--- src/rtl/relm_spi_master.sv ---
// relm_spi_master: byte-wide SPI mode-3 master behind a push/pop slot pair.
// Push word carries SS control and TX byte; pop word returns rx, fresh, int.
module relm_spi_master #(
    parameter int WD  = 32,
    parameter int DIV = 4
) (
    input  logic        clk,
    input  logic        rst_n_in,
    input  logic [WD:0] cmd_in,
    output logic        retry_out,
    input  logic        ack_in,
    output logic [WD:0] q_out,
    output logic        spi_ss_out,
    output logic        spi_sck_out,
    output logic        spi_mosi_out,
    input  logic        spi_miso_in,
    input  logic        spi_int_in
);

    localparam logic [1:0] S_IDLE = 2'd0;
    localparam logic [1:0] S_LOW  = 2'd1;
    localparam logic [1:0] S_HIGH = 2'd2;

    localparam logic [7:0] DIV_LAST = 8'(DIV - 1);

    logic [1:0] state_q, state_d;
    logic [7:0] div_cnt_q, div_cnt_d;
    logic [2:0] bit_cnt_q, bit_cnt_d;
    logic [7:0] shift_q, shift_d;
    logic [7:0] rx_q, rx_d;
    logic       fresh_q, fresh_d;
    logic       busy_q, busy_d;
    logic       ss_q, ss_d;
    logic       sck_q, sck_d;
    logic       mosi_q, mosi_d;
    logic       miso_q;
    logic       int_meta_q;
    logic       int_sync_q;

    logic       cmd_vld;
    logic       div_last;
    logic       unused_cmd_bits;

    assign cmd_vld         = cmd_in[WD];
    assign div_last        = (div_cnt_q == DIV_LAST);
    assign unused_cmd_bits = ^cmd_in[WD-1:10];

    // Next-state logic for the command decoder and the SCK/shift sequencer.
    always_comb begin
        state_d   = state_q;
        div_cnt_d = div_cnt_q;
        bit_cnt_d = bit_cnt_q;
        shift_d   = shift_q;
        rx_d      = rx_q;
        busy_d    = busy_q;
        ss_d      = ss_q;
        sck_d     = sck_q;
        mosi_d    = mosi_q;
        fresh_d   = ack_in ? 1'b0 : fresh_q;

        unique case (state_q)
            S_IDLE: begin
                if (cmd_vld) begin
                    ss_d = cmd_in[8];
                    if (!cmd_in[9]) begin
                        mosi_d    = cmd_in[7];
                        shift_d   = cmd_in[7:0];
                        bit_cnt_d = 3'd7;
                        busy_d    = 1'b1;
                        sck_d     = 1'b0;
                        div_cnt_d = 8'd0;
                        state_d   = S_LOW;
                    end
                end
            end
            S_LOW: begin
                if (div_last) begin
                    div_cnt_d = 8'd0;
                    sck_d     = 1'b1;
                    state_d   = S_HIGH;
                end else begin
                    div_cnt_d = div_cnt_q + 8'd1;
                end
            end
            S_HIGH: begin
                // Registered MISO is sampled once, right after the rise.
                if (div_cnt_q == 8'd0) begin
                    shift_d = {shift_q[6:0], miso_q};
                end
                if (div_last) begin
                    div_cnt_d = 8'd0;
                    if (bit_cnt_q == 3'd0) begin
                        rx_d    = shift_q;
                        fresh_d = 1'b1;
                        busy_d  = 1'b0;
                        state_d = S_IDLE;
                    end else begin
                        bit_cnt_d = bit_cnt_q - 3'd1;
                        mosi_d    = shift_q[7];
                        sck_d     = 1'b0;
                        state_d   = S_LOW;
                    end
                end else begin
                    div_cnt_d = div_cnt_q + 8'd1;
                end
            end
            default: begin
                state_d = S_IDLE;
            end
        endcase
    end

    // Sequencer, SPI pin and pop-word registers.
    always_ff @(posedge clk or negedge rst_n_in) begin
        if (!rst_n_in) begin
            state_q   <= S_IDLE;
            div_cnt_q <= 8'd0;
            bit_cnt_q <= 3'd0;
            shift_q   <= 8'd0;
            rx_q      <= 8'd0;
            fresh_q   <= 1'b0;
            busy_q    <= 1'b0;
            ss_q      <= 1'b1;
            sck_q     <= 1'b1;
            mosi_q    <= 1'b0;
        end else begin
            state_q   <= state_d;
            div_cnt_q <= div_cnt_d;
            bit_cnt_q <= bit_cnt_d;
            shift_q   <= shift_d;
            rx_q      <= rx_d;
            fresh_q   <= fresh_d;
            busy_q    <= busy_d;
            ss_q      <= ss_d;
            sck_q     <= sck_d;
            mosi_q    <= mosi_d;
        end
    end

    // Input capture: MISO register and two-flop interrupt synchronizer.
    always_ff @(posedge clk or negedge rst_n_in) begin
        if (!rst_n_in) begin
            miso_q     <= 1'b0;
            int_meta_q <= 1'b0;
            int_sync_q <= 1'b0;
        end else begin
            miso_q     <= spi_miso_in;
            int_meta_q <= spi_int_in;
            int_sync_q <= int_meta_q;
        end
    end

    assign retry_out    = busy_q;
    assign spi_ss_out   = ss_q;
    assign spi_sck_out  = sck_q;
    assign spi_mosi_out = mosi_q;
    assign q_out        = {1'b0, fresh_q, int_sync_q, {(WD-10){1'b0}}, rx_q};

endmodule

--- config.mk ---
export PLATFORM = asap7
export DESIGN_NAME = relm_spi_master
export DESIGN_NICKNAME = d
export VERILOG_FILES = /design/src/rtl/relm_spi_master.sv
export SDC_FILE = /design/constraint.sdc
export NUM_CORES = 1
export LEC_CHECK = 0
export BUFFER_PORTS_ARGS = -buffer_cell BUFx3_ASAP7_75t_R
export CORE_ASPECT_RATIO = 1.2
export CORE_MARGIN = 1.2
export CORE_UTILIZATION = 35
export CORNER = BC
export DETAILED_ROUTE_END_ITERATION = 8
export PLACE_DENSITY = 0.59
export SYNTH_ARGS = -nofsm -noshare
export SYNTH_HDL_FRONTEND = slang
export SYNTH_SLANG_ARGS = --single-unit
--- constraint.sdc ---
# times in ps, capacitances in fF
create_clock -name clk -period 415 [get_ports clk]
set_input_delay 0 -clock clk [delete_from_list [all_inputs] [get_ports clk]]
set_output_delay 0 -clock clk [all_outputs]
set_load 5 [all_outputs]
--- asap7_excerpts/config.mk ---
# Some lines of asap7/config.mk
# The design's config.mk overrides what is set with ?=.
export DONT_USE_CELLS          = *x1p*_ASAP7* *xp*_ASAP7*
export DONT_USE_CELLS          += SDF* ICG*
export MIN_ROUTING_LAYER       ?= M2
export MIN_CLK_ROUTING_LAYER   ?= M4
export MAX_ROUTING_LAYER       ?= M7
--- asap7_excerpts/tech.lef ---
# Some lines of asap7/lef/asap7_tech_1x_201209.lef
LAYER M1
  TYPE ROUTING ;
  DIRECTION VERTICAL ;
  PITCH 0.036 ;
  WIDTH 0.018 ;
END M1
LAYER M2
  TYPE ROUTING ;
  DIRECTION HORIZONTAL ;
  WIDTH 0.018 ;
  PITCH 0.045 0.036 ;
END M2
LAYER M3
  TYPE ROUTING ;
  DIRECTION VERTICAL ;
  PITCH 0.036 ;
  WIDTH 0.018 ;
END M3
LAYER M4
  TYPE ROUTING ;
  DIRECTION HORIZONTAL ;
  PITCH 0.048 ;
  WIDTH 0.024 ;
END M4
LAYER M5
  TYPE ROUTING ;
  DIRECTION VERTICAL ;
  PITCH 0.048 ;
  WIDTH 0.024 ;
END M5
LAYER M6
  TYPE ROUTING ;
  DIRECTION HORIZONTAL ;
  PITCH 0.064 ;
  WIDTH 0.032 ;
END M6
LAYER M7
  TYPE ROUTING ;
  DIRECTION VERTICAL ;
  PITCH 0.064 ;
  WIDTH 0.032 ;
  TYPE ROUTING ;
  DIRECTION VERTICAL ;
END M7
# Some lines of asap7/lef/asap7sc7p5t_28_R_1x_220121a.lef
SITE asap7sc7p5t
  CLASS CORE ;
  SIZE 0.054 BY 0.270 ;
END asap7sc7p5t
--- asap7_excerpts/setRC.tcl ---
# Some lines of asap7/setRC.tcl
# Resistance in kohm and capacitance in fF, per um of wire. Final timing uses extracted values instead.
set_layer_rc -layer M2 -resistance 4.62311E-02 -capacitance 1.84542E-01
set_layer_rc -layer M3 -resistance 3.63251E-02 -capacitance 1.53955E-01
set_layer_rc -layer M4 -resistance 2.03083E-02 -capacitance 1.89434E-01
set_layer_rc -layer M5 -resistance 1.93005E-02 -capacitance 1.71593E-01
set_layer_rc -layer M6 -resistance 1.18619E-02 -capacitance 1.76146E-01
set_layer_rc -layer M7 -resistance 1.25311E-02 -capacitance 1.47030E-01
set_wire_rc -signal -resistance 3.23151E-02 -capacitance 1.73323E-01
set_wire_rc -clock -resistance 5.13971E-02 -capacitance 1.44549E-01
--- asap7_excerpts/cells.lib ---
/* Excerpt of the cell library that the flow read, with its values unchanged. It holds, for a
   selection of cell families, the type with the most total area after synthesis (run 1). Some cells
   of the worst setup path after layout (run 1) are included. Delay tables are given for some arcs
   of that path, cut to the rows and columns near its slews and loads. Where several tables fit an
   arc's edges, the slowest sets its delay; tables that set no delay on this path are left out. The
   other tables are samples, cut to their first index points. All files have the units and
   conditions of the first. Other cells, attributes and tables are omitted. */
/* asap7/lib/NLDM/asap7sc7p5t_AO_RVT_FF_nldm_211120.lib.gz */
library (asap7sc7p5t_AO_RVT_FF_nldm_211120) {
  delay_model : table_lookup;
  capacitive_load_unit (1,ff);
  leakage_power_unit : "1pW";
  time_unit : "1ps";
  voltage_unit : "1V";
  nom_temperature : 0;
  nom_voltage : 0.77;
  operating_conditions (PVT_0P77V_0C) {
    process : 1;
    temperature : 0;
    voltage : 0.77;
  }
  lu_table_template (delay_template_7x7_x1) {
    variable_1 : input_net_transition;
    variable_2 : total_output_net_capacitance;
  }
  cell (AO21x2_ASAP7_75t_R) {
    area : 0.10206;
    pin (Y) {
      direction : output;
      function : "(A1 * A2) + (B)";
      max_capacitance : 92.16;
      timing () {
        related_pin : "B";
        timing_sense : positive_unate;
        timing_type : combinational;
        when : "(!A1 * A2)";
        cell_fall (delay_template_7x7_x1) {
          index_1 ("10, 20, 40");
          index_2 ("1.44, 2.88, 5.76");
          values ( \
            "19.3055, 21.7976, 25.9234", \
            "21.5549, 24.0298, 28.1465", \
            "25.3365, 27.9075, 32.0717" \
          );
        }
      }
    }
    pin (A1) {
      direction : input;
      capacitance : 0.619635;
    }
    pin (A2) {
      direction : input;
      capacitance : 0.635558;
    }
    pin (B) {
      direction : input;
      capacitance : 0.635811;
    }
  }
  cell (AOI21x1_ASAP7_75t_R) {
    area : 0.11664;
    pin (Y) {
      direction : output;
      function : "(!A1 * !B) + (!A2 * !B)";
      max_capacitance : 23.04;
      timing () {
        related_pin : "B";
        timing_sense : negative_unate;
        timing_type : combinational;
        when : "(A1 * !A2)";
        cell_rise (delay_template_7x7_x1) {
          index_1 ("10, 20, 40");
          index_2 ("0.36, 0.72, 1.44");
          values ( \
            "8.05003, 9.04459, 10.9626", \
            "10.1169, 11.4443, 13.8547", \
            "12.9424, 14.6526, 17.8209" \
          );
        }
      }
    }
    pin (A1) {
      direction : input;
      capacitance : 1.23979;
    }
    pin (A2) {
      direction : input;
      capacitance : 1.08977;
    }
    pin (B) {
      direction : input;
      capacitance : 1.24162;
    }
  }
}
/* asap7/lib/NLDM/asap7sc7p5t_INVBUF_RVT_FF_nldm_220122.lib.gz */
library (asap7sc7p5t_INVBUF_RVT_FF_nldm_211120) {
  power_lut_template (power_template_7x7_x1) {
    variable_1 : input_transition_time;
    variable_2 : total_output_net_capacitance;
  }
  cell (BUFx2_ASAP7_75t_R) {
    area : 0.0729;
    leakage_power () {
      value : 86.9786;
    }
    pin (Y) {
      direction : output;
      function : "A";
      max_capacitance : 92.16;
      internal_power () {
        related_pin : "A";
        rise_power (power_template_7x7_x1) {
          index_1 ("5, 10, 20");
          index_2 ("1.44, 2.88");
          values ( \
            "0.225307, 0.235589", \
            "0.218563, 0.227516", \
            "0.212837, 0.219092" \
          );
        }
      }
    }
    pin (A) {
      direction : input;
      capacitance : 0.577042;
    }
  }
}
/* asap7/lib/NLDM/asap7sc7p5t_OA_RVT_FF_nldm_211120.lib.gz */
library (asap7sc7p5t_OA_RVT_FF_nldm_211120) {
  lu_table_template (delay_template_7x7_x1) {
    variable_1 : input_net_transition;
    variable_2 : total_output_net_capacitance;
  }
  cell (OA211x2_ASAP7_75t_R) {
    area : 0.11664;
    pin (Y) {
      direction : output;
      function : "(A1 * B * C) + (A2 * B * C)";
      max_capacitance : 92.16;
      timing () {
        related_pin : "B";
        timing_sense : positive_unate;
        timing_type : combinational;
        when : "(A1 * A2 * C)";
        cell_fall (delay_template_7x7_x1) {
          index_1 ("10, 20");
          index_2 ("2.88, 5.76");
          values ( \
            "30.0301, 34.6137", \
            "33.1619, 37.7473" \
          );
        }
      }
      timing () {
        related_pin : "C";
        timing_sense : positive_unate;
        timing_type : combinational;
        when : "(A1 * A2 * B)";
        cell_fall (delay_template_7x7_x1) {
          index_1 ("20, 40");
          index_2 ("1.44, 2.88");
          values ( \
            "31.9513, 34.8739", \
            "39.046, 41.9706" \
          );
        }
      }
    }
    pin (A1) {
      direction : input;
      capacitance : 0.541166;
    }
    pin (A2) {
      direction : input;
      capacitance : 0.570419;
    }
    pin (B) {
      direction : input;
      capacitance : 0.437017;
    }
    pin (C) {
      direction : input;
      capacitance : 0.447261;
    }
  }
  cell (OA21x2_ASAP7_75t_R) {
    area : 0.10206;
    leakage_power () {
      value : 118.393;
    }
    pin (Y) {
      direction : output;
      function : "(A1 * B) + (A2 * B)";
      max_capacitance : 92.16;
    }
    pin (A1) {
      direction : input;
      capacitance : 0.618357;
    }
    pin (A2) {
      direction : input;
      capacitance : 0.64849;
    }
    pin (B) {
      direction : input;
      capacitance : 0.636321;
    }
  }
}
/* asap7/lib/NLDM/asap7sc7p5t_SIMPLE_RVT_FF_nldm_211120.lib.gz */
library (asap7sc7p5t_SIMPLE_RVT_FF_nldm_250407) {
  lu_table_template (delay_template_7x7) {
    variable_1 : input_net_transition;
    variable_2 : total_output_net_capacitance;
  }
  cell (NAND2x1_ASAP7_75t_R) {
    area : 0.08748;
    cell_leakage_power : 73.0228;
    leakage_power () {
      value : 73.0228;
    }
    pin (Y) {
      direction : output;
      function : "(!A) + (!B)";
      max_capacitance : 46.08;
    }
    pin (A) {
      direction : input;
      capacitance : 1.07898;
    }
    pin (B) {
      direction : input;
      capacitance : 1.08055;
    }
  }
  cell (NAND2x2_ASAP7_75t_R) {
    area : 0.1458;
    pin (Y) {
      direction : output;
      function : "(!A) + (!B)";
      max_capacitance : 92.16;
      timing () {
        related_pin : "B";
        timing_sense : negative_unate;
        timing_type : combinational;
        cell_fall (delay_template_7x7) {
          index_1 ("80, 160");
          index_2 ("1.44, 2.88, 5.76");
          values ( \
            "10.6479, 14.888, 21.7986", \
            "11.4928, 17.1735, 26.2761" \
          );
        }
      }
    }
    pin (A) {
      direction : input;
      capacitance : 2.09909;
    }
    pin (B) {
      direction : input;
      capacitance : 2.22176;
    }
  }
}
/* asap7/lib/NLDM/asap7sc7p5t_SEQ_RVT_FF_nldm_220123.lib */
library (asap7sc7p5t_SEQ_RVT_FF_nldm_220123) {
  lu_table_template (delay_template_7x7) {
    variable_1 : input_net_transition;
    variable_2 : total_output_net_capacitance;
  }
  power_lut_template (passive_power_template_7x1) {
    variable_1 : input_transition_time;
  }
  cell (DFFASRHQNx1_ASAP7_75t_R) {
    area : 0.37908;
    leakage_power () {
      value : 190.671;
    }
    pin (QN) {
      direction : output;
      function : "IQN";
      max_capacitance : 46.08;
      timing () {
        related_pin : "CLK";
        timing_sense : non_unate;
        timing_type : rising_edge;
        cell_rise (delay_template_7x7) {
          index_1 ("20, 40");
          index_2 ("11.52, 23.04");
          values ( \
            "76.7139, 107.432", \
            "80.6348, 111.372" \
          );
        }
      }
    }
    pin (CLK) {
      direction : input;
      capacitance : 0.503152;
      internal_power () {
        when : "(!D * !RESETN * !SETN * !QN)";
        rise_power (passive_power_template_7x1) {
          index_1 ("5, 10");
          values ( \
            "0.3345, 0.32966" \
          );
        }
      }
    }
    pin (D) {
      direction : input;
      capacitance : 0.623429;
    }
    pin (RESETN) {
      direction : input;
      capacitance : 0.802909;
    }
    pin (SETN) {
      direction : input;
      capacitance : 1.16446;
    }
    ff (IQN,IQNN) {
      clear : "!SETN";
      clocked_on : "CLK";
      next_state : "!D";
      preset : "!RESETN";
    }
  }
}
Word-level counts from Yosys, hierarchy flattened
Cells that the tools add are included.
- register bits: 37
- logic and storage cells: 79
- $add $sub $neg: 2
- equality and inequality tests: 10
- multiplexer cells: 39
- reductions and logical operators: 15
- operators by type and width (operator ; number):
    8-bit two-way mux ; 6
    8-bit one-hot mux with 2 select lines ; 2
    1-bit two-way mux ; 18
    2-bit != test (second input constant) ; 7
    3-bit two-way mux ; 4
    5-bit AND reduction ; 2
    8-bit by 1-bit adder with 8-bit output (second input constant) ; 1
    8-bit by 2-bit == test with 1-bit output (second input constant) ; 1
    8-bit zero test ; 1
    2-bit two-way mux ; 4
    4-bit AND reduction ; 2
    2-bit one-hot mux with 3 select lines ; 1
    3-bit one-hot mux with 2 select lines ; 1
    3-bit AND reduction ; 2
    6-bit AND reduction ; 1
    1-bit one-hot mux with 2 select lines ; 2
    2-bit nonzero test ; 2
    3-bit zero test ; 1
    1-bit one-hot mux with 3 select lines ; 1
    3-bit nonzero test ; 1
    3-bit by 1-bit subtractor with 3-bit output (second input constant) ; 1
    2-bit by 1-bit == test with 1-bit output (second input constant) ; 1
    2-bit == test (second input constant) ; 1
    2-bit zero test ; 1
    other kinds (2) ; 2

Depth between registers and ports, before layout
Gate-level depths: netlist (run 1).
- depth after elaboration: 4
- depth in mapped cells: 7

Worst setup path before layout (run 1)
Ideal clock, no wire load.
- path kind: reg2reg
- start point: register state_q[0]
- end point: register bit_cnt_q[0]
- library setup time: 15.1 ps
- arrival time: 173.0 ps
- required time: 399.9 ps
- slack: 226.9 ps
- stages on the path, launching flop included: 7
- clock period less this slack: 188.1 ps
- path through: DFFASRHQNx1 -> BUFx3 -> NAND2x2 -> BUFx2 -> NOR2x1 -> OA211x2 -> AOI21x1
- word-level cells in the longest chain between the ends: 3
- elaborated cells on any way between the ends: 9
- ends and longest elaborated chain (element ; line ; source):
    from (decl) ; 26 ; logic [1:0] state_q, state_d;
    from (signal assigned) ; 127 ; state_q <= state_d;
    2-bit == test or 2-bit zero test (tied branches) ; 61 ; unique case (state_q)
    2-bit != test (no source line) or 2-bit nonzero test (tied branches) ; - ;
    5-bit AND reduction (no source line) ; - ;
    to (signal assigned) ; 129 ; bit_cnt_q <= bit_cnt_d;
    to (decl) ; 28 ; logic [2:0] bit_cnt_q, bit_cnt_d;
Several ways; a longest one is shown, not always the timed one.
A chain may end at the register's enable or synchronous reset.

Worst setup path in the final report (run 1)
- start point: register state_q[0]
- end point: register shift_q[7]
- word-level cells in the longest chain between the ends: 3
- elaborated cells on any way between the ends: 8
- ends and longest elaborated chain (element ; line ; source):
    2-bit == test or 2-bit zero test (tied branches) ; 61 ;
    2-bit != test (no source line) or 2-bit nonzero test (tied branches) ; - ;
    4-bit AND reduction (no source line) ; - ;
    to (signal assigned) ; 130 ; shift_q <= shift_d;
    to (decl) ; 29 ; logic [7:0] shift_q, shift_d;
Several ways; a longest one is shown, not always the timed one.

Use of the excerpt's cells after synthesis (run 1)
- instances and area (cell type ; number ; area (um^2)):
    DFFASRHQNx1 ; 37 ; 14.026
    BUFx2 ; 28 ; 2.041
    OA21x2 ; 18 ; 1.837
    NAND2x1 ; 20 ; 1.750
    OA211x2 ; 12 ; 1.400
    AOI21x1 ; 11 ; 1.283
    NAND2x2 ; 2 ; 0.292
    AO21x2 ; 1 ; 0.102
    types not in the excerpt (21) ; 88 ; 7.392
    all cells ; 217 ; 30.122

Cell delays on the worst setup path of the routed design (run 1)
Loads are pin plus wire capacitance. Wire resistance can move a delay away from a plain table lookup.
- path kind: reg2reg
- clock arrival at the launching flip-flop: 38.9 ps
- arcs (cell type ; pins ; edges ; wire delay to the input (ps) ; slew at the input (ps) ; fanout ; load (fF) ; arc delay (ps) ; arrival at the output (ps)):
    DFFASRHQNx1 ; CLK to QN ; rise to rise ; 0.0 ; 27.4 ; 14 ; 14.59 ; 85.1 ; 124.0
    NAND2x2 ; B to Y ; rise to fall ; 2.9 ; 98.9 ; 3 ; 2.16 ; 13.1 ; 140.0
    AO21x2 ; B to Y ; fall to fall ; 0.1 ; 21.4 ; 6 ; 4.64 ; 26.6 ; 166.7
    OA211x2 ; B to Y ; fall to fall ; 0.3 ; 16.9 ; 8 ; 5.11 ; 35.2 ; 202.1
    OA211x2 ; C to Y ; fall to fall ; 0.6 ; 23.5 ; 1 ; 1.27 ; 32.8 ; 235.5
    AOI21x1 ; B to Y ; fall to rise ; 0.1 ; 11.1 ; 1 ; 0.82 ; 9.5 ; 245.1
- arrival time: 245.2 ps
- required time: 440.7 ps
- slack: 195.5 ps

==> metrics.txt, run 1 <==
status complete, but fails checks; failing checks negative hold slack; GRT Total Usage 4.97%; Reg2Reg Setup Slack 195 ps; CTS H-tree depth 2; DRT Pass-1 Iters 3; yosys synthesis warning count 1; pwr dens 13,900 nW/um^2; Worst-path clk slew 27 ps; compound-cell area share of the yosys netlist 22.0%; main combinational cell family by area after synthesis compound AO/OA/AOI/OAI gates; most used cell, CP OA211x2; Max Transition Viols Final 0; Die Y 12.6 microns; Critical Path, Cell by Cell NAND2x2, AO21x2, OA211x2, OA211x2, AOI21x1; mean number of vias per cell 5.48; global-route wire length before repair 913 microns; critical path endpoint category register; Worst Path Buf+Inv 0; CP max-delay cell DFFASRHQNx1; total number of vias 2,138; final instance area 38.1 sq um; mean post-synth cell area 0.139 sq um; fin crit period 220 ps; Slew HR 61.9%; post-synthesis sequential area ratio 46.6%; Cell Area, Synth 30.1 sq um; XOR/XNOR Fraction of Synth Area 1.06%; max capacitance violation total 0; Non-Filler Instances 390; core area 84.2 sq um; number of CTS-inserted buffers 5; WP data arrival 245 ps; dpl cells 345; HPWL Detailed 375 microns; layout cell share with drive strength beyond 1 38.0%; Final Setup Violations 0; vias in the first global route 2,080; Die W 10.9 microns; Worst-Margin Slew 122 ps; # clock sinks 37; critical path type register to register; largest net degree at the start of global routing 38; main area contributors after synthesis DFFASRHQNx1 (47%), BUFx2 (6.8%), OA21x2 (6.1%); Hold Crit Class input pin to async pin; Overall Power 0.528 mW; endpoints failing hold 1; Critical Path RT 441 ps; multi-input logic area 12.2 sq um; fraction of the mapped netlist area in adder cells 0%; Simple-Gate Fraction of Synth Area 17.5%; layout overhead on the synthesized area 26.5%; Buffers on Ports 29; CP max FO 14; Unique masters post-synth 29; Routed WL 540 microns; setup TNS 0 ps; leading area contributor after synthesis DFFASRHQNx1; global placement routability congestion 0.511; Leak Pwr 18.8 nW; Filler cells 484; post-DR wirelength/cell 1.38 microns; placed inst area 34.7 sq um; worst flop-to-flop path startpoint state_q[0]; starting DRC count in detailed routing 53; post_cts resized 0; CP max stage delay 85 ps; Antenna Cells 0; Clock Latency Late Sink 40 ps; CTS tree built; r2r worst-path depth 5; Synth top area share 46.6%; die area 137 sq um; FF+latch area 14.0 sq um; Antenna Nets Post-Route 0; Critical Path Source Type register; row cnt 37; Synth Register Bits 37; nets 353; RSZ-0062 raised after global routing no; Starting Density 35.8%; clock root cell BUFx2; clock skew 4.04 ps; final hold slack -0.0944 ps; crit-path leading delay family compound AO/OA/AOI/OAI gates; DRC viols 0; VDD IR max 3.39 mV; fin crit share 52.9%; Post-Synthesis Cells 217; f_max 4560 MHz; worst-case clock buffer depth 2; total gr overflow 0; Top Ports 75; reg2reg end shift_q[7]
==> layer usage <==
metal  GRT usage [%]  wire [microns]  vias to the layer above
M1                 -               -                      829
M2              10.1             204                     1174
M3              10.2             265                       95
M4              1.35              33                       40
M5              2.63              36                        0
M6                 0               0                        0
M7                 0               0                        -
==> through the flow <==
| stage | utilization, % | worst slack [ps] |
|---|---|---|
| after global placement | 41.2 | 202 |
| after detailed placement | 41.2 | 202 |
| after floorplan | - | 227 |
| final | 45.3 | 195 |
| after global routing | 45.3 | 189 |
| after CTS | 45.3 | 197 |
==> Yosys cell counts <==
master,count
DFFASRHQNx1,37
BUFx2,28
INVx1,24
NAND2x1,20
OA21x2,18
OA211x2,12
AO21x1,11
AOI21x1,11
OAI21x1,9
AND3x1,8
OR3x1,6
AND2x2,4
NOR2x1,4
OR2x2,4
BUFx6f,3
AND4x1,2
AND5x1,2
BUFx3,2
NAND2x2,2
AND2x4,1
AND4x2,1
AO21x2,1
INVx3,1
NAND3x1,1
OR4x1,1
TIEHIx1,1
TIELOx1,1
XNOR2x2,1
XOR2x2,1
==> power breakdown <==
part | total [mW] | switching [mW] | internal [mW]
logic | 0.250 | 0.133 | 0.117
clock network | 0.0790 | 0.0489 | 0.0301
registers | 0.199 | 0.0471 | 0.152
total | 0.528 | 0.229 | 0.299
==> registers in the layout, summed over array words and instances (netlist names), 2 cells and up <==
name       count
bit_cnt_q      3
div_cnt_q      8
rx_q           8
shift_q        8
state_q        2
==> worst max path at each step <==
stage,from,endpoint,slack [ps],cells after the start
after floorplan,state_q[0],bit_cnt_q[0],227,6
after global placement,state_q[0],shift_q[7],202,5
after detailed placement,state_q[0],shift_q[7],202,5
after CTS,state_q[0],shift_q[7],197,5
after global routing,state_q[0],shift_q[7],189,5
final,state_q[0],shift_q[7],195,5
==> what timing repair did <==
item / in CTS / in global routing
hold endpoints to repair: 52 / 0
hold buffers: 37 / 0
setup buffers: 0 / 0
==> cells by family (layout without fill, tap and decap cells) <==
logic type,after synthesis,count (layout)
DFF,37,37
xor gates and xnor gates,2,2
buffers and inverters,58,99
and+or+nand+nor,56,56
AOI/OAI and AO/OA,62,62
other,2,60
==> placed cells by master (no fill, tap or decap), types with 9 or more instances in the layout <==
cell	Yosys	routed
TIEHIx1	1	37
OAI21x1	9	9
NAND2x1	20	20
AO21x1	11	11
OA21x2	18	18
OA211x2	12	12
DFFASRHQNx1	37	37
BUFx3	2	29
AOI21x1	11	11
BUFx2	28	42
TIELOx1	1	23
INVx1	24	24
==> layout make-up <==
cell class | instances | share of cell area [%]
tie | 60 | 6.89
inverter | 25 | 2.95
tap | 74 | 5.66
sequential | 37 | 36.8
clock inverter | 2 | 0.421
clock buffer | 6 | 1.42
timing repair buffer | 66 | 13.7
multi-input combinational | 120 | 32.1
==> worst min-delay path, delay by kind of cell <==
kind | cells | cell delay (ps)
buf+inv | 3 | 71
No activity file was read; power rests on OpenSTA's default activity.
==> run 2: changes to the inputs <==
==> constraint.sdc (replaced) <==
# times in ps, capacitances in fF
create_clock -name clk -period 230 [get_ports clk]
set_input_delay 0 -clock clk [delete_from_list [all_inputs] [get_ports clk]]
set_output_delay 0 -clock clk [all_outputs]
set_load 5 [all_outputs]
==> metrics.txt, run 2 (synthesis results as in run 1) <==
status completed; Filler cells 455; number of CTS-inserted buffers 5; Leak Pwr 19.3 nW; layout overhead on the synthesized area 28.0%; FF+latch area 14.0 sq um; core area 84.2 sq um; CTS H-tree depth 2; Slew HR 62.1%; critical path endpoint category register; setup TNS 0 ps; endpoints failing hold 0; total number of vias 2,136; VDD IR max 5.37 mV; row cnt 37; multi-input logic area 12.2 sq um; post_cts resized 0; WP data arrival 224 ps; max capacitance violation total 0; Antenna Cells 0; Critical Path RT 256 ps; Top Ports 75; HPWL Detailed 390 microns; Die W 10.9 microns; Clock Power Share 17.6%; layout cell share with drive strength beyond 1 38.6%; starting DRC count in detailed routing 43; CTS tree built; Die Y 12.6 microns; Starting Density 35.8%; Clock Latency Late Sink 38 ps; clock skew 3.09 ps; Worst-Margin Slew 121 ps; GRT Total Usage 5.02%; clock root cell BUFx2; vias in the first global route 2,070; RSZ-0062 raised after global routing no; Final Setup Violations 0; mean number of vias per cell 5.44; die area 137 sq um; f_max 5050 MHz; Net Sw Frac 41.2%; Hold Crit Class input pin to async pin; most frequent cells in the layout BUFx2 (43), DFFASRHQNx1 (37), TIEHIx1 (37); Worst-path clk slew 26 ps; sequential power share 34.5%; worst-case clock buffer depth 2; global-route wire length before repair 921 microns; Regs by FF count div_cnt_q (8), rx_q (8), shift_q (8); Max Transition Viols Final 0; DRC viols 0; critical path type register to register; # clock sinks 37; switching power 0.408 mW; fin crit period 198 ps; Gate power share 47.9%; nets 356; DRT Pass-1 Iters 3; largest net degree at the start of global routing 38; Antenna Nets Post-Route 0; post-DR wirelength/cell 1.38 microns; Buffers on Ports 29; Routed WL 544 microns; total gr overflow 0; pwr dens 25,700 nW/um^2; global placement routability congestion 0.503; P_int 0.583 mW; final instance area 38.6 sq um; placed inst area 35.0 sq um; Setup Buffers After CTS 0; most common cell after layout, fill and taps aside BUFx2; Critical Path Source Type register; fin crit share 86.1%; CP max FO 17
==> run 2: stage by stage <==
stage          total power [mW]  cells  hold WS (ps)  utilization (%)  worst slack [ps]
3_5_place_dp              0.803    348         0.367             41.5              38.1
3_3_place_gp              0.799    348         0.339             41.5              38.1
5_1_grt                    1.03    393          4.19             45.8              26.6
2_1_floorplan             0.755    275         -25.8                -              41.9
6_report                  0.991    393          1.35             45.8              31.9
4_1_cts                   0.996    393          3.21             45.8              34.4
==> run 2: what timing repair did <==
action / CTS / global route
hold endpoints to repair: 52 / 0
endpoints found under the setup margin: 0 / 0
hold buffers: 37 / 0
==> run 2: path summary, 6_finish.rpt <==
check / from / endpoint / slack (ps) / cells after the start
setup / recovery: div_cnt_q[2] / rx_q[3] / 32 / 4
hold / removal: rst_n_in / int_sync_q / 1 / 3
setup reg to reg: div_cnt_q[2] / rx_q[3] / 32 / 4
hold reg to reg: int_meta_q / int_sync_q / 31 / 1
max in group asynchronous: rst_n_in / spi_ss_out / 174 / 3
min in group clk: spi_int_in / int_meta_q / 4 / 5
==> run 2: power by group through the flow <==
stage | logic (mW) | clock network, mW | registers (mW)
after floorplan | 0.424 | 0 | 0.331
after global placement | 0.451 | 0 | 0.349
after detailed placement | 0.454 | 0 | 0.349
after CTS | 0.477 | 0.176 | 0.342
after global routing | 0.498 | 0.182 | 0.346
final | 0.474 | 0.175 | 0.342
==> run 2: cell type report <==
class	count	area share [%]
multi-input cells	120	31.7
repair buffers	69	14.3
well taps	74	5.60
clock buffers	8	2.34
tie cells	60	6.81
inverters	25	2.91
flip-flops and latches	37	36.4
==> run 2: layer usage <==
layer	vias up	routed length, microns	GRT usage (%)
M1	835	-	-
M2	1159	207	10.4
M3	106	276	10.7
M4	36	30	1.38
M5	0	29	1.95
M6	0	0	0
M7	-	0	0
==> run 2: critical path, stage by stage (launching register included) <==
cell and delay (ps):
DFFASRHQNx1 54, AND4x1 31, AND4x2 45, AND2x4 32
OA21x2 20
==> run 3: changes to the inputs <==
==> constraint.sdc (replaced) <==
# times in ps, capacitances in fF
create_clock -name clk -period 250 [get_ports clk]
set_input_delay 0 -clock clk [delete_from_list [all_inputs] [get_ports clk]]
set_output_delay 0 -clock clk [all_outputs]
set_load 5 [all_outputs]
==> metrics.txt, run 3 (synthesis results as in run 1) <==
Antenna Nets Post-Route 0; critical path endpoint category register; HPWL Detailed 387 microns; post-DR wirelength/cell 1.37 microns; layout overhead on the synthesized area 28.0%; critical path type register to register; CP max FO 17; hold-critical path depth 5; max capacitance violation total 0; reg2reg end rx_q[0]; Setup Buffers After CTS 0; Critical Path, Cell by Cell AND4x1, AND4x2, AND2x4, OA21x2; status completed; CP max stage delay 59 ps; Max Transition Viols Final 0; Critical Path RT 278 ps; Antenna Cells 0; Final Setup Violations 0; global-route wire length before repair 929 microns; fin crit period 204 ps; number of CTS-inserted buffers 5; post_cts resized 0; VDD IR max 4.94 mV; setup TNS 0 ps; nets 356; pwr dens 23,700 nW/um^2; Slew HR 60.5%; global placement routability congestion 0.511; clock skew 4.28 ps; multi-input logic area 12.2 sq um; Critical Path Source Type register; crit-path leading delay family simple AND/OR/NAND/NOR gates; DRC viols 0; CTS H-tree depth 2; Worst Path Buf+Inv 0; RSZ-0062 raised after global routing no; fin crit share 81.6%; CTS Hold Buffers Added 37; final hold slack 3.80 ps; hold endpoint int_meta_q; Die Y 12.6 microns; WP data arrival 232 ps; CTS tree built; clock root cell BUFx2; Worst-path clk slew 26 ps; Worst-Margin Slew 126 ps; Non-Filler Instances 393; CP max-delay cell DFFASRHQNx1; starting DRC count in detailed routing 39; largest net degree at the start of global routing 38; worst-case clock buffer depth 2; FF+latch area 14.0 sq um; Clock Latency Late Sink 39 ps; Hold Crit Class input pin to register; Die W 10.9 microns; total number of vias 2,144; worst flop-to-flop path startpoint div_cnt_q[3]; vias in the first global route 2,057; Routed WL 540 microns; mean number of vias per cell 5.46; Finished Core Util 45.8%; Buffers on Ports 29; Reg2Reg Setup Slack 46 ps; row cnt 37; layout cell share with drive strength beyond 1 38.6%; core area 84.2 sq um; most common cell after layout, fill and taps aside BUFx2; Filler cells 475; f_max 4900 MHz; die area 137 sq um; Top Ports 75; dpl cells 347; Leak Pwr 19.2 nW; Min-Delay Startpoint spi_int_in; worst setup margin 46.1 ps; pre-CTS setup slack 50.9 ps; endpoints failing hold 0; Regs by FF count div_cnt_q (8), rx_q (8), shift_q (8); DRT Pass-1 Iters 3; # clock sinks 37; most frequent cells in the layout BUFx2 (44), DFFASRHQNx1 (37), TIEHIx1 (37); r2r worst-path depth 4; total gr overflow 0; GRT Total Usage 5.02%; Starting Density 35.8%
-- run 3: worst max-delay path by stage --
stage / start / to / slack (ps) / cells past startpoint
after floorplan: state_q[0] / bit_cnt_q[0] / 62 / 6
after global placement: div_cnt_q[3] / rx_q[7] / 51 / 4
after detailed placement: div_cnt_q[3] / rx_q[7] / 51 / 4
after CTS: div_cnt_q[3] / rx_q[7] / 48 / 4
after global routing: div_cnt_q[3] / rx_q[5] / 41 / 4
final: div_cnt_q[3] / rx_q[0] / 46 / 4
-- run 3: worst register-to-register path: cells and delay by family (launching register included) --
| family | cells | stage delay (ps) |
|---|---|---|
| simple gates | 3 | 110 |
| flops | 1 | 59 |
| compound gates | 1 | 25 |
-- run 3: final cells by class --
cell class              count  share of cell area [%]
clock buffers               8                    2.34
inverters                  25                    2.91
multi-input cells         120                    31.7
flip-flops and latches     37                    36.4
well taps                  74                    5.60
tie cells                  60                    6.81
repair buffers             69                    14.2
-- run 3: report_power, final --
group | internal (mW) | leakage [nW] | switching, mW
logic | 0.199 | 14.3 | 0.231
clock network | 0.0860 | 0.718 | 0.0762
registers | 0.252 | 4.16 | 0.0698
total | 0.537 | 19.2 | 0.377
-- run 3: per-layer routing --
| layer | track usage [%] | vias to the layer above | routed length, microns |
|---|---|---|---|
| M2 | 10.5 | 1171 | 209 |
| M4 | 1.49 | 38 | 32 |
| M5 | 2.10 | 0 | 30 |
| M6 | 0 | 0 | 0 |
| M7 | 0 | - | 0 |
| M3 | 10.4 | 100 | 268 |
| M1 | - | 835 | - |
-- run 3: stage by stage --
step / power, mW / cell area (sq um)
2_1_floorplan: 0.694 / 32.7
3_3_place_gp: 0.735 / 34.9
3_5_place_dp: 0.738 / 34.9
4_1_cts: 0.918 / 38.5
5_1_grt: 0.949 / 38.5
6_report: 0.914 / 38.5
